[config.mk]
export PLATFORM = ihp-sg13g2
export DESIGN_NAME = mult_accumulator
export DESIGN_NICKNAME = d
export VERILOG_FILES = /design/src/rtl/mult_accumulator.sv
export SDC_FILE = /design/constraint.sdc
export NUM_CORES = 1
export LEC_CHECK = 0
export BUFFER_PORTS_ARGS = -buffer_cell sg13g2_buf_2
export CAP_MARGIN = 15
export CORE_MARGIN = 25
export CORE_UTILIZATION = 51
export DETAILED_ROUTE_END_ITERATION = 10
export GPL_TIMING_DRIVEN = 1
export PLACE_DENSITY = 0.77
export SYNTH_ARGS = -nofsm -noshare
export SYNTH_HDL_FRONTEND = slang
export SYNTH_SLANG_ARGS = --single-unit
[constraint.sdc]
create_clock -name clk -period 1.5 [get_ports clk]
set_clock_uncertainty 0.15 [all_clocks]
set_input_delay 0.075 -clock clk [delete_from_list [all_inputs] [get_ports clk]]
set_output_delay 0.075 -clock clk [all_outputs]
set_load 0.01 [all_outputs]
[src/rtl/mult_accumulator.sv]
// mult_accumulator
// ----------------
// Sits downstream of a fixed-latency pipelined multiplier. It watches the
// multiplier's start strobe and counts out the calculation latency. It then
// samples the product and adds NUM_TERMS products into a saturating sum. The
// finished sum is offered on a valid/ready handshake.
//
// Ports
//   clk        : system clock, rising edge
//   rst        : asynchronous active-high reset
//   start_in   : start strobe shared with the multiplier
//   c_in       : unsigned multiplier product (PROD_W bits)
//   clear      : synchronous abort; zeroes the sum and returns to IDLE
//   acc_out    : accumulated sum (ACC_W bits), saturates at all ones
//   acc_valid  : acc_out holds a completed sum
//   acc_ready  : downstream accepts acc_out
//   overflow   : sticky flag, saturation happened in the current sum
//   busy       : high whenever the block is not IDLE
//   term_count : number of products accumulated so far
module mult_accumulator #(
    parameter int PROD_W      = 8,
    parameter int ACC_W       = 12,
    parameter int CALC_CYCLES = 16,
    parameter int NUM_TERMS   = 4
) (
    input  logic                               clk,
    input  logic                               rst,
    input  logic                               start_in,
    input  logic [PROD_W-1:0]                  c_in,
    input  logic                               clear,
    output logic [ACC_W-1:0]                   acc_out,
    output logic                               acc_valid,
    input  logic                               acc_ready,
    output logic                               overflow,
    output logic                               busy,
    output logic [$clog2(NUM_TERMS+1)-1:0]     term_count
);

    localparam int TC_W  = $clog2(NUM_TERMS + 1);
    // The counter holds values 0..CALC_CYCLES-1. Keep at least one bit for CALC_CYCLES=1.
    localparam int CNT_W = (CALC_CYCLES > 1) ? $clog2(CALC_CYCLES) : 1;

    typedef enum logic [1:0] {
        S_IDLE = 2'd0,
        S_WAIT = 2'd1,
        S_HOLD = 2'd2
    } state_t;

    state_t            state_q, state_d;
    logic [CNT_W-1:0]  cnt_q,   cnt_d;
    logic [ACC_W-1:0]  acc_q,   acc_d;
    logic              ovf_q,   ovf_d;
    logic              valid_q, valid_d;
    logic [TC_W-1:0]   tc_q,    tc_d;
    logic [TC_W-1:0]   tc_inc_s;
    logic [ACC_W:0]    sum_s;

    // Next-state logic: clear dominates, then per-state behaviour.
    always_comb begin
        state_d  = state_q;
        cnt_d    = cnt_q;
        acc_d    = acc_q;
        ovf_d    = ovf_q;
        valid_d  = valid_q;
        tc_d     = tc_q;
        // One extra bit catches the carry-out that triggers saturation.
        sum_s    = {1'b0, acc_q} + {{(ACC_W + 1 - PROD_W){1'b0}}, c_in};
        tc_inc_s = tc_q + TC_W'(1);

        if (clear) begin
            state_d = S_IDLE;
            cnt_d   = '0;
            acc_d   = '0;
            ovf_d   = 1'b0;
            valid_d = 1'b0;
            tc_d    = '0;
        end else begin
            case (state_q)
                S_IDLE: begin
                    if (start_in) begin
                        // Edge k loads CALC_CYCLES-1. The capture happens at edge k+CALC_CYCLES.
                        cnt_d   = CNT_W'(CALC_CYCLES - 1);
                        state_d = S_WAIT;
                    end else begin
                        state_d = S_IDLE;
                    end
                end
                S_WAIT: begin
                    if (cnt_q == '0) begin
                        if (sum_s[ACC_W]) begin
                            acc_d = '1;
                            ovf_d = 1'b1;
                        end else begin
                            acc_d = sum_s[ACC_W-1:0];
                        end
                        tc_d = tc_inc_s;
                        if (tc_inc_s == TC_W'(NUM_TERMS)) begin
                            state_d = S_HOLD;
                            valid_d = 1'b1;
                        end else begin
                            state_d = S_IDLE;
                        end
                    end else begin
                        cnt_d = cnt_q - CNT_W'(1);
                    end
                end
                S_HOLD: begin
                    // A start_in on the handshake edge is deliberately dropped.
                    if (acc_ready) begin
                        state_d = S_IDLE;
                        acc_d   = '0;
                        ovf_d   = 1'b0;
                        valid_d = 1'b0;
                        tc_d    = '0;
                    end else begin
                        state_d = S_HOLD;
                    end
                end
                default: begin
                    state_d = S_IDLE;
                    cnt_d   = '0;
                    acc_d   = '0;
                    ovf_d   = 1'b0;
                    valid_d = 1'b0;
                    tc_d    = '0;
                end
            endcase
        end
    end

    // State and datapath registers with asynchronous reset.
    always_ff @(posedge clk or posedge rst) begin
        if (rst) begin
            state_q <= S_IDLE;
            cnt_q   <= '0;
            acc_q   <= '0;
            ovf_q   <= 1'b0;
            valid_q <= 1'b0;
            tc_q    <= '0;
        end else begin
            state_q <= state_d;
            cnt_q   <= cnt_d;
            acc_q   <= acc_d;
            ovf_q   <= ovf_d;
            valid_q <= valid_d;
            tc_q    <= tc_d;
        end
    end

    assign acc_out    = acc_q;
    assign acc_valid  = valid_q;
    assign overflow   = ovf_q;
    assign term_count = tc_q;
    assign busy       = (state_q != S_IDLE);

endmodule

# Word level (Yosys, flattened, before mapping)
# Cells that the tools add are included.
# word_totals
elab_cells,55
output_inout_bits,18
input_bits,13
ff_bits,23
# op_classes
muxes,28
addsub,3
n_eq_ne,11
n_reduce_logical,7
# op_table
op,n
two-way mux 12 bit,4
case mux 12 bit (3 select lines),1
!= test 3 bit (second input constant),6
adder 12 x 8 -> 13 bit,1
two-way mux 4 bit,3
case mux 4 bit (3 select lines),1
two-way mux 3 bit,3
case mux 3 bit (3 select lines),1
two-way mux 1 bit,8
two-way mux 2 bit,4
AND reduction 4 bit,2
case mux 1 bit (3 select lines),2
case mux 2 bit (3 select lines),1
AND reduction 3 bit,2
logical NOT 4 bit,1
!= test 2 bit (second input constant),2
subtractor 4 x 1 -> 4 bit (second input constant),1
adder 3 x 1 -> 3 bit (second input constant),1
equality test 3 bit (second input constant),1
equality test 2 x 1 -> 1 bit (second input constant),1
equality test 2 bit (second input constant),1
logical NOT 2 bit,1
nonzero test 2 bit,1

# Longest topological paths before layout
# Gate-level depths: netlist of the first run.
# depth
depth_word,6
ltp_mapped,8
depth_no_buf,7

# Worst setup path before layout of the first run
# Ideal clock, no wire load.
# synth_timing
kind,register to register
start,register acc_q[6] (netlist: acc_out[6])
end,register acc_q[10] (netlist: acc_out[10])
slack_ps,9
arrival_time_ps,1215
n_path_buf,1
setup_ps,125
stages_incl_launch_ff,9
period_less_slack_ps,1491
t_required_ps,1225
cell_sequence,dfrbpq_1 xnor2_1 nor3_1 nand2_1 o21ai_1 a22oi_1 buf_8 nor4_1 o21ai_1
# synth_via
elab_chain_len,5
# synth_lines
item,line_no,text
start: declaration,51,"logic [ACC_W-1:0] acc_q, acc_d;"
start signal: assignment,136,acc_q <= '0;
start signal: assignment,143,acc_q <= acc_d;
adder 12 x 8 -> 13 bit,67,"sum_s = {1'b0, acc_q} + {{(ACC_W + 1 - PROD_W){1'b0}}, c_in};"
two-way mux 12 bit,90,if (sum_s[ACC_W]) begin
two-way mux 12 bit,89,if (cnt_q == '0) begin
case mux 12 bit (3 select lines),78,case (state_q)
two-way mux 12 bit,70,if (clear) begin
# Every way passes these cells. The select of a mux whose other input is x is not followed.
# A chain may end at the register's enable or synchronous reset.

# Worst setup path after layout of the first run
# layout_timing
start,register acc_q[1] (netlist: acc_out[1])
end,register acc_q[6] (netlist: acc_out[6])
# Same word-level chain as after synthesis.

==> results.json, run 1 <==
{
  "final-hold-violation-count": 0,
  "internal_power_mw": 1.08,
  "clock_tree.root_cell": "sg13g2_buf_4",
  "end_kind": "flop",
  "ys_seq_elements": 23,
  "fraction_of_final_layout_cells_with_drive_strength_greater_than_1": 0.216,
  "grt_most_used_layer": "Metal2",
  "max_frequency_mhz": 672,
  "clkLatencyLatePin_ns": 0.20,
  "synth.cell_area_sq_mm": 0.00293,
  "final_max_slew_viol_count": 0,
  "fraction_of_power_consumed_by_the_clock_network": 0.200,
  "r2r.worst_path.cells": 8,
  "area_growth_syn_to_layout_pct": 22.6,
  "comb_power_share": 0.151,
  "start_util": 0.545,
  "syn-mean-instance-area_sq_um": 13.9,
  "power_density_mw_per_mm2": 375,
  "yosys-top-cells-area": "sg13g2_dfrbpq_1 (38%), sg13g2_o21ai_1 (7.7%), sg13g2_a21oi_1 (6.5%), sg13g2_a21o_1 (5.6%), sg13g2_nor2_1 (4.7%)",
  "boundaryPins": 31,
  "worst_r2r_endpoint": "acc_out[6]$_DFFE_PP0P_",
  "grt.metal2_usage": 0.144,
  "grt_max_degree": 9,
  "first_pass_iters": 4,
  "final_period_minus_worst_setup_slack_ns": 1.49,
  "switching_power_uw": 270,
  "cellLeakagePower_nw": 126,
  "detailed_place.area_sq_mm": 0.00333,
  "grt_antenna_before_repair": 0,
  "drv_fanout": 0,
  "stdcell_area_sq_mm": 0.00359,
  "grt_pass1_wl_mm": 9.98,
  "global_route.usage.metal4": 0,
  "vias_per_cell": 5.98,
  "overall_routing_resource_usage": 0.0549,
  "die_h_um": 126,
  "slew-limit-headroom": 0.896,
  "drtIter0Drc": 72,
  "nWellTaps": 0,
  "wire_per_inst_um": 21.6,
  "synthesis.nets": 223,
  "status": "completed",
  "antenna_left": 0,
  "place_congestion": 0.499,
  "timing.critical_path.from_type": "flop",
  "max_cap_violations": 0,
  "r2r_slack_ns": 0.01,
  "power_switching_share": 0.201,
  "detailroute.via_count": 1687,
  "worst_case_vdd_ir_drop_uv": 3530,
  "seq_power_share": 0.649,
  "critical_path.startpoint": "acc_out[1]$_DFFE_PP0P_",
  "clockBufferDepth": 2,
  "numPortBuffers": 30,
  "synth_warnings": 1,
  "area.sequential_sq_mm": 0.00113,
  "layout.filler_cells": 298,
  "postSynthCellCount": 210,
  "timing.critical_path.arrival_ns": 1.42,
  "clkSinkCount": 23,
  "num_antenna_cells": 0,
  "tns_ns": 0,
  "worst-slew-pin-transition_ns": 0.261,
  "min-delay-path-class": "in -> reg",
  "core_area_sq_mm": 0.00538,
  "place.detailed.hpwl_mm": 4.61,
  "fp.dieArea_sq_mm": 0.0158,
  "most_used_flip_flop_cell_after_synthesis": "sg13g2_dfrbpq_1",
  "yosysTopAreaCellShare": 0.385,
  "dp_worst_setup_slack_ns": -0.00286,
  "rows": 19,
  "synth_cell_types": 32,
  "worst_setup_path_endpoint": "acc_out[6]$_DFFE_PP0P_",
  "setup_repair_after_global_routing_missed_its_margin": "true",
  "final_nets": 296,
  "overflow": 0,
  "critical_path_peak_fanout": 5,
  "synth_sequential_area_ratio": 0.385,
  "die_x_um": 126,
  "worst_ep_required_time_ns": 1.43,
  "h-tree-depth": 2,
  "vias_in_the_first_global_route": 1684,
  "timing.final.ws_setup_ns": 0.0110,
  "fin_crit_sh": 0.993,
  "critPathKind": "reg -> reg",
  "routed_wl_mm": 6.09,
  "groute.layer.metal3.usage": 0.0830,
  "cts_made_buffers": 5,
  "cts_tree": "built",
  "detail_route.drc_violations": 0,
  "multiInputGateArea_sq_mm": 0.00168,
  "final_setup_fails": 0,
  "rr_startpoint": "acc_out[1]$_DFFE_PP0P_",
  "synth_largest_area_cell": "sg13g2_dfrbpq_1",
  "clkTransAtPathRegs_ns": 0.04
}
[power by group through the flow]
stage / sequential, mW / combinational (mW) / clock, mW
detailed placement: 0.883 / 0.184 / 0
floorplan: 0.890 / 0.108 / 0
CTS: 0.871 / 0.189 / 0.276
finish: 0.874 / 0.203 / 0.269
global placement: 0.882 / 0.181 / 0
global route: 0.874 / 0.225 / 0.302
[cell type report]
| cell class | count | area share |
|---|---|---|
| Clock inverter | 1 | 0.00152 |
| Sequential cell | 23 | 0.315 |
| Inverter | 13 | 0.0197 |
| Timing Repair Buffer | 72 | 0.174 |
| Multi-Input combinational cell | 168 | 0.469 |
| Clock buffer | 5 | 0.0202 |
[metal layers]
metal	wire [um]	vias to the layer above	part of all wire
Metal1	-	895	-
Metal3	2640	21	0.43
Metal2	3370	771	0.55
Metal4	76	0	0.012
Metal5	0	-	0
[Yosys cell counts, types with 4 or more instances]
cell type        number
sg13g2_xnor2_1        5
sg13g2_and2_1         8
sg13g2_inv_1         13
sg13g2_nand3_1       10
sg13g2_nand2b_1       6
sg13g2_a22oi_1        8
sg13g2_nor2_1        19
sg13g2_nand2_1       15
sg13g2_dfrbpq_1      23
sg13g2_a21o_1        13
sg13g2_a21oi_1       21
sg13g2_or2_1          9
sg13g2_o21ai_1       25
sg13g2_nor3_1         4
[sequential cells by signal (all words and copies together), names as in the netlist]
register	count
term_count	3
acc_valid	1
cnt_q	4
state_q	2
overflow	1
acc_out	12
[layout by cell type, fill, tap and decap left out, types with 2 or more instances in the layout]
master / count
sg13g2_buf_1: 35
sg13g2_buf_2: 34
sg13g2_o21ai_1: 25
sg13g2_a21oi_1: 20
sg13g2_dfrbpq_1: 20
sg13g2_nand2_1: 15
sg13g2_nor2_1: 15
sg13g2_inv_1: 14
sg13g2_a21o_1: 13
sg13g2_nand3_1: 10
sg13g2_or2_1: 9
sg13g2_and2_1: 8
sg13g2_a22oi_1: 8
sg13g2_nand2b_1: 6
sg13g2_xnor2_1: 5
sg13g2_buf_4: 5
sg13g2_nor2_2: 4
sg13g2_or3_2: 3
sg13g2_nor2b_1: 3
sg13g2_nand3b_1: 3
sg13g2_nor3_1: 3
sg13g2_dfrbpq_2: 3
sg13g2_xor2_1: 2
sg13g2_or2_2: 2
sg13g2_a221oi_1: 2
sg13g2_or4_2: 2
sg13g2_buf_8: 2
[stage by stage]
stage	power, mW	utilization	std cells	hold slack, ns
final	1.35	0.668	282	0.0178
after CTS	1.34	0.640	272	0.0137
after global placement	1.06	0.619	263	0.130
after global routing	1.40	0.668	282	0.0467
after detailed placement	1.07	0.619	263	0.138
after floorplan	0.997	-	210	0.0992
[how the worst min path moves through the flow]
stage                                      from              endpoint  slack (ns)  cells after the start
after floorplan           acc_valid$_DFFE_PP0P_             acc_valid         0.1                      0
after global placement     overflow$_DFFE_PP0P_  overflow$_DFFE_PP0P_        0.13                      2
after detailed placement   overflow$_DFFE_PP0P_  overflow$_DFFE_PP0P_        0.14                      2
after CTS                              start_in  cnt_q[3]$_DFFE_PP0P_        0.01                      5
after global routing                   start_in  cnt_q[3]$_DFFE_PP0P_        0.05                      5
final                                  start_in  cnt_q[3]$_DFFE_PP0P_        0.02                      5
[kinds of logic (layout without fill, tap and decap cells)]
logic type	count (synthesis)	after routing	share of synthesized area
buffers and inverters	19	91	0.0533
AO/OA/AOI/OAI	69	69	0.238
XOR/XNOR	7	7	0.0347
AND/OR/NAND/NOR	92	92	0.289
flip-flops	23	23	0.385
[worst max-delay path, cell delays in order (launching register included)]
cell	delay (ns)
sg13g2_dfrbpq_2	0.21
sg13g2_a22oi_1	0.12
sg13g2_buf_1	0.11
sg13g2_or3_2	0.11
sg13g2_nand3b_1	0.15
sg13g2_a21o_1	0.17
sg13g2_a22oi_1	0.10
sg13g2_a21oi_1	0.05
sg13g2_or4_1	0.20
[repair_timing]
item / CTS / global route
resized for setup: 3 / 15
setup buffers: 2 / 10
pin swaps: 4 / 9
hold endpoints to repair: 2 / 0
hold buffers: 1 / 0
endpoints found under the setup margin: 5 / 13
No activity file was read; power rests on OpenSTA's default activity.
==> inputs of run 2 (changes only) <==
Settings changed: BUFFER_PORTS_ARGS -buffer_cell sg13g2_buf_2 to default, CORE_UTILIZATION 51 to 63, DONT_BUFFER_PORTS from default to 1, MAX_ROUTING_LAYER from default to Metal4, PLACE_DENSITY 0.77 to 0.81.
Clock period 1.5 ns to 1.7 ns, I/O delays scaled along.
==> results.json, run 2 (synthesized netlist as in run 1, its figures left out) <==
{
  "status": "completed",
  "layout_commonest_cell": "sg13g2_o21ai_1",
  "switching_power_uw": 217,
  "wire_per_inst_um": 25.0,
  "worstPathCellList": "xnor2_1, nor3_1, nand2_1, o21ai_1, a22oi_1, buf_2, or4_2, a21oi_1",
  "clock_tree.root_cell": "sg13g2_buf_2",
  "numPortBuffers": 0,
  "critPathKind": "reg -> reg",
  "die_x_um": 118,
  "place_congestion": 0.630,
  "multiInputGateArea_sq_mm": 0.00165,
  "fraction_of_power_consumed_by_the_clock_network": 0.164,
  "area.sequential_sq_mm": 0.00113,
  "final_core_util": 0.731,
  "worst_ep_required_time_ns": 1.62,
  "layout.filler_cells": 223,
  "most-common-layout-cells": "sg13g2_o21ai_1 (25), sg13g2_buf_1 (23), sg13g2_dfrbpq_1 (22)",
  "overflow": 0,
  "comb_power_share": 0.130,
  "vias_per_cell": 6.78,
  "routed_wl_mm": 6.02,
  "final_max_slew_viol_count": 0,
  "worst_r2r_endpoint": "acc_out[9]$_DFFE_PP0P_",
  "die_h_um": 118,
  "clkSinkCount": 23,
  "vias_in_the_first_global_route": 1528,
  "clockBufferDepth": 2,
  "wl_metal3_mm": 2.57,
  "slew-limit-headroom": 0.903,
  "r2r_slack_ns": 0.08,
  "first_pass_iters": 4,
  "fraction_of_final_layout_cells_with_drive_strength_greater_than_1": 0.0747,
  "grt_max_degree": 10,
  "area_growth_syn_to_layout_pct": 8.55,
  "rr_startpoint": "acc_out[6]$_DFFE_PP0P_",
  "grt_antenna_before_repair": 0,
  "overall_routing_resource_usage": 0.0799,
  "num_antenna_cells": 0,
  "sum_of_routed_wire_segments_on_metal2_mm": 3.16,
  "timing.critical_path.from_type": "flop",
  "tns_ns": 0,
  "detailroute.via_count": 1635,
  "cts_made_buffers": 5,
  "min-delay-path-class": "in -> async",
  "final_nets": 255,
  "internal_power_uw": 873,
  "power_density_mw_per_mm2": 343,
  "start_util": 0.673,
  "h-tree-depth": 2,
  "worst_setup_path_endpoint": "acc_out[9]$_DFFE_PP0P_",
  "detail_route.drc_violations": 0,
  "crit_path_max_incr_delay_ns": 0.23,
  "final_setup_fails": 0,
  "post_route_total_power_mw": 1.09,
  "grt_pass1_wl_mm": 9.28,
  "final-hold-violation-count": 0,
  "clkTransAtPathRegs_ns": 0.08,
  "max_frequency_mhz": 616,
  "boundaryPins": 31,
  "rows": 17,
  "dp.cells": 225,
  "end_kind": "flop",
  "antenna_left": 0,
  "cts_tree": "built",
  "critical_path.startpoint": "acc_out[6]$_DFFE_PP0P_",
  "drv_fanout": 0,
  "final_period_minus_worst_setup_slack_ns": 1.62,
  "max_cap_violations": 0,
  "worst-slew-pin-transition_ns": 0.244,
  "timing.final.ws_setup_ns": 0.0771,
  "slowest_stage": "sg13g2_dfrbpq_1",
  "core_area_sq_mm": 0.00435,
  "setup_repair_after_global_routing_missed_its_margin": "false",
  "r2r.worst_path.cells": 8,
  "nWellTaps": 0,
  "drtIter0Drc": 113,
  "crit_cells": 8,
  "fin_crit_sh": 0.955,
  "power_switching_share": 0.199,
  "seq_power_share": 0.706,
  "place.detailed.hpwl_mm": 4.58,
  "clkLatencyLatePin_ns": 0.20,
  "cellLeakagePower_nw": 84.9,
  "cell_count_final_fillers_out": 241,
  "fp.dieArea_sq_mm": 0.0140,
  "stdcell_area_sq_mm": 0.00318,
  "dp_worst_setup_slack_ns": 0.0714,
  "critical_path.n_buffers_inverters": 1,
  "detailed_place.area_sq_mm": 0.00300,
  "timing.critical_path.arrival_ns": 1.54,
  "largest_register_ff_count": 12,
  "critical_path_peak_fanout": 8,
  "detailroute.wirelength.metal4_um": 283,
  "worst_case_vdd_ir_drop_uv": 2510,
  "cp_top_family": "simple AND/OR/NAND/NOR gates",
  "hold_slack_ns": 0.00471
}
run 2: cell types whose count changed in the layout (fill, tap and decap cells not counted), moves of 2 or more:
| cell | change |
|---|---|
| sg13g2_buf_1 | -12 |
| sg13g2_buf_2 | -27 |
| sg13g2_buf_4 | -5 |
| sg13g2_nor2_1 | +4 |
| sg13g2_dfrbpq_2 | -2 |
| sg13g2_dfrbpq_1 | +2 |
| sg13g2_buf_8 | -2 |
| sg13g2_dlygate4sd3_1 | +5 |
| sg13g2_nor2_2 | -4 |
run 2: worst min path at each step:
stage,to,startpoint,cells after the start
floorplan,acc_valid,acc_valid$_DFFE_PP0P_,0
global placement,state_q[1]$_DFFE_PP0P_,clear,1
detailed placement,state_q[1]$_DFFE_PP0P_,clear,1
CTS,acc_out[5]$_DFFE_PP0P_,rst,1
global route,acc_out[5]$_DFFE_PP0P_,rst,1
finish,acc_out[5]$_DFFE_PP0P_,rst,1
run 2: power by group through the flow:
stage,Clock [mW],Combinational [mW],Sequential (mW)
6_report,0.179,0.142,0.770
5_1_grt,0.203,0.157,0.770
4_1_cts,0.182,0.138,0.769
3_5_place_dp,0,0.128,0.785
3_3_place_gp,0,0.124,0.783
2_1_floorplan,0,0.0951,0.785
run 2: final cells by class:
| cell class | instances | share of cell area |
|---|---|---|
| multi-input cells | 168 | 0.518 |
| clock inverters | 1 | 0.00171 |
| repair buffers | 31 | 0.0890 |
| flip-flops and latches | 23 | 0.355 |
| clock buffers | 5 | 0.0143 |
| inverters | 13 | 0.0223 |
run 2: repair_timing:
| action | in CTS | in global routing |
|---|---|---|
| endpoints found under the setup margin | 0 | 7 |
| resized for setup | 0 | 2 |
| hold endpoints to repair | 18 | 0 |
| hold buffers | 6 | 0 |
| setup buffers | 0 | 3 |
run 2: routing by layer:
layer	vias up	share of wire	track usage
Metal5	-	0	-
Metal4	0	0.047	0
Metal3	75	0.43	0.0873
Metal2	746	0.53	0.150
Metal1	814	-	-
==> inputs of run 3 (changes only) <==
Settings changed: CORE_MARGIN 25 to 22, MAX_ROUTING_LAYER Metal4 to default.
==> results.json, run 3 (synthesized netlist as in run 1, its figures left out) <==
{
  "max_cap_violations": 0,
  "critPathKind": "reg -> reg",
  "slew-limit-headroom": 0.902,
  "timing.critical_path.from_type": "flop",
  "start_util": 0.673,
  "first_pass_iters": 4,
  "cellLeakagePower_nw": 87.7,
  "boundaryPins": 31,
  "antenna_left": 0,
  "timing.critical_path.arrival_ns": 1.55,
  "worst-slew-pin-transition_ns": 0.245,
  "num_antenna_cells": 0,
  "clock_tree.root_cell": "sg13g2_buf_2",
  "area_growth_syn_to_layout_pct": 8.92,
  "post_route_total_power_mw": 1.10,
  "final-hold-violation-count": 0,
  "stdcell_area_sq_mm": 0.00319,
  "final_setup_fails": 0,
  "seq_power_share": 0.702,
  "max_frequency_mhz": 617,
  "place_congestion": 0.520,
  "critical_path.n_buffers_inverters": 1,
  "cts_tree": "built",
  "detailed_place.area_sq_mm": 0.00300,
  "critical_path_peak_fanout": 7,
  "drtIter0Drc": 124,
  "most-common-layout-cells": "sg13g2_o21ai_1 (25), sg13g2_dfrbpq_1 (23), sg13g2_a21oi_1 (21), sg13g2_buf_1 (21), sg13g2_nor2_1 (18)",
  "power_switching_share": 0.203,
  "fp.dieArea_sq_mm": 0.0126,
  "wire_per_inst_um": 25.6,
  "grt_max_degree": 9,
  "min-delay-path-class": "in -> reg",
  "tns_ns": 0,
  "overall_routing_resource_usage": 0.0683,
  "h-tree-depth": 2,
  "final_max_slew_viol_count": 0,
  "end_kind": "flop",
  "overflow": 0,
  "clockBufferDepth": 2,
  "r2r.worst_path.cells": 8,
  "clkLatencyLatePin_ns": 0.21,
  "clkTransAtPathRegs_ns": 0.08,
  "status": "completed",
  "clkSinkCount": 23,
  "detailroute.via_count": 1625,
  "crit_path_max_incr_delay_ns": 0.23,
  "detail_route.drc_violations": 0,
  "grt_pass1_wl_mm": 9.62,
  "min_delay_path_depth": 4,
  "numPortBuffers": 0,
  "critical_path.startpoint": "acc_out[6]$_DFFE_PP0P_",
  "rows": 17,
  "layout_commonest_cell": "sg13g2_o21ai_1",
  "cts_made_buffers": 5,
  "core_area_sq_mm": 0.00435,
  "die_x_um": 112,
  "wl_metal3_mm": 2.60,
  "die_h_um": 112,
  "nWellTaps": 0,
  "vias_per_cell": 6.77,
  "detailroute.wirelength.metal4_um": 322,
  "rr_startpoint": "acc_out[6]$_DFFE_PP0P_",
  "grt_antenna_before_repair": 0,
  "worst_case_vdd_ir_drop_uv": 4440,
  "internal_power_uw": 874,
  "slowest_stage": "sg13g2_dfrbpq_1",
  "place.detailed.hpwl_mm": 4.75,
  "vias_in_the_first_global_route": 1547,
  "worst_ep_required_time_ns": 1.63,
  "final_period_minus_worst_setup_slack_ns": 1.62,
  "fin_crit_sh": 0.953,
  "drv_fanout": 0,
  "routed_wl_mm": 6.14,
  "comb_power_share": 0.132,
  "final_nets": 254,
  "sum_of_routed_wire_segments_on_metal2_mm": 3.22,
  "hp-start": "c_in[3]",
  "largest_register_ff_count": 12,
  "crit_cells": 8,
  "fraction_of_power_consumed_by_the_clock_network": 0.167,
  "fraction_of_final_layout_cells_with_drive_strength_greater_than_1": 0.0708,
  "power_density_mw_per_mm2": 344,
  "switching_power_uw": 223,
  "cp_top_family": "simple AND/OR/NAND/NOR gates",
  "worstPathCellList": "xnor2_1, nor3_1, nand2_1, o21ai_1, a22oi_1, buf_1, or4_2, a21oi_1"
}
[run 3: cell count changes in the layout (fill, tap and decap cells not counted)]
cell / before / now
sg13g2_dfrbpq_1: 22 / 23
sg13g2_dlygate4sd3_1: 6 / 8
sg13g2_nor2_2: 0 / 1
sg13g2_dfrbpq_2: 1 / 0
sg13g2_buf_2: 7 / 6
sg13g2_nor2_1: 19 / 18
sg13g2_buf_1: 23 / 21
[run 3: cell type report]
cell class | count | area [sq um]
Clock buffer | 5 | 45.4
Clock inverter | 1 | 5.44
Fill cell | 213 | 1160
Inverter | 13 | 70.8
Multi-Input combinational cell | 168 | 1650
Sequential cell | 23 | 1130
Timing Repair Buffer | 30 | 292
[run 3: per-layer routing]
metal	up-vias	track usage	share of wire
Metal1	815	-	-
Metal2	727	0.186	0.52
Metal3	83	0.0987	0.42
Metal4	0	0	0.052
Metal5	-	0	0
[run 3: repair_timing]
| action | 4_1_cts | 5_1_grt |
|---|---|---|
| gates resized for setup | 0 | 2 |
| hold buffers | 7 | 1 |
| setup endpoints to repair | 0 | 11 |
| endpoints found under the hold margin | 22 | 1 |
| setup buffers | 0 | 1 |
[run 3: worst paths after layout]
path	to	slack (ns)
setup / recovery	acc_out[9]$_DFFE_PP0P_	0.08
hold / removal	acc_out[3]$_DFFE_PP0P_	0.02
setup reg to reg	acc_out[9]$_DFFE_PP0P_	0.08
hold reg to reg	acc_valid$_DFFE_PP0P_	0.18
max in group asynchronous	state_q[1]$_DFFE_PP0P_	0.58
min in group asynchronous	acc_out[4]$_DFFE_PP0P_	0.34
[run 3: through the flow]
stage               setup WS (ns)  cells   util  hold slack (ns)
CTS                        0.0480    238  0.727          0.00113
finish                     0.0801    240  0.733           0.0161
floorplan                   0.209    210      -            0.109
global placement            0.148    225  0.689         -0.00880
global route            -0.000764    240  0.733           0.0106
detailed placement         0.0759    225  0.689         -0.00666
[run 3: tightest hold or removal path, delay by kind of cell]
kind            cells  cell delay, ns
simple gates        1            0.04
compound gates      2            0.17
xor+xnor            1            0.07
[run 3: power by group through the flow]
stage,sequential (mW),combinational (mW),clock (mW)
3_5_place_dp,0.785,0.129,0
4_1_cts,0.770,0.140,0.184
3_3_place_gp,0.783,0.123,0
2_1_floorplan,0.785,0.0951,0
5_1_grt,0.771,0.159,0.204
6_report,0.770,0.144,0.183
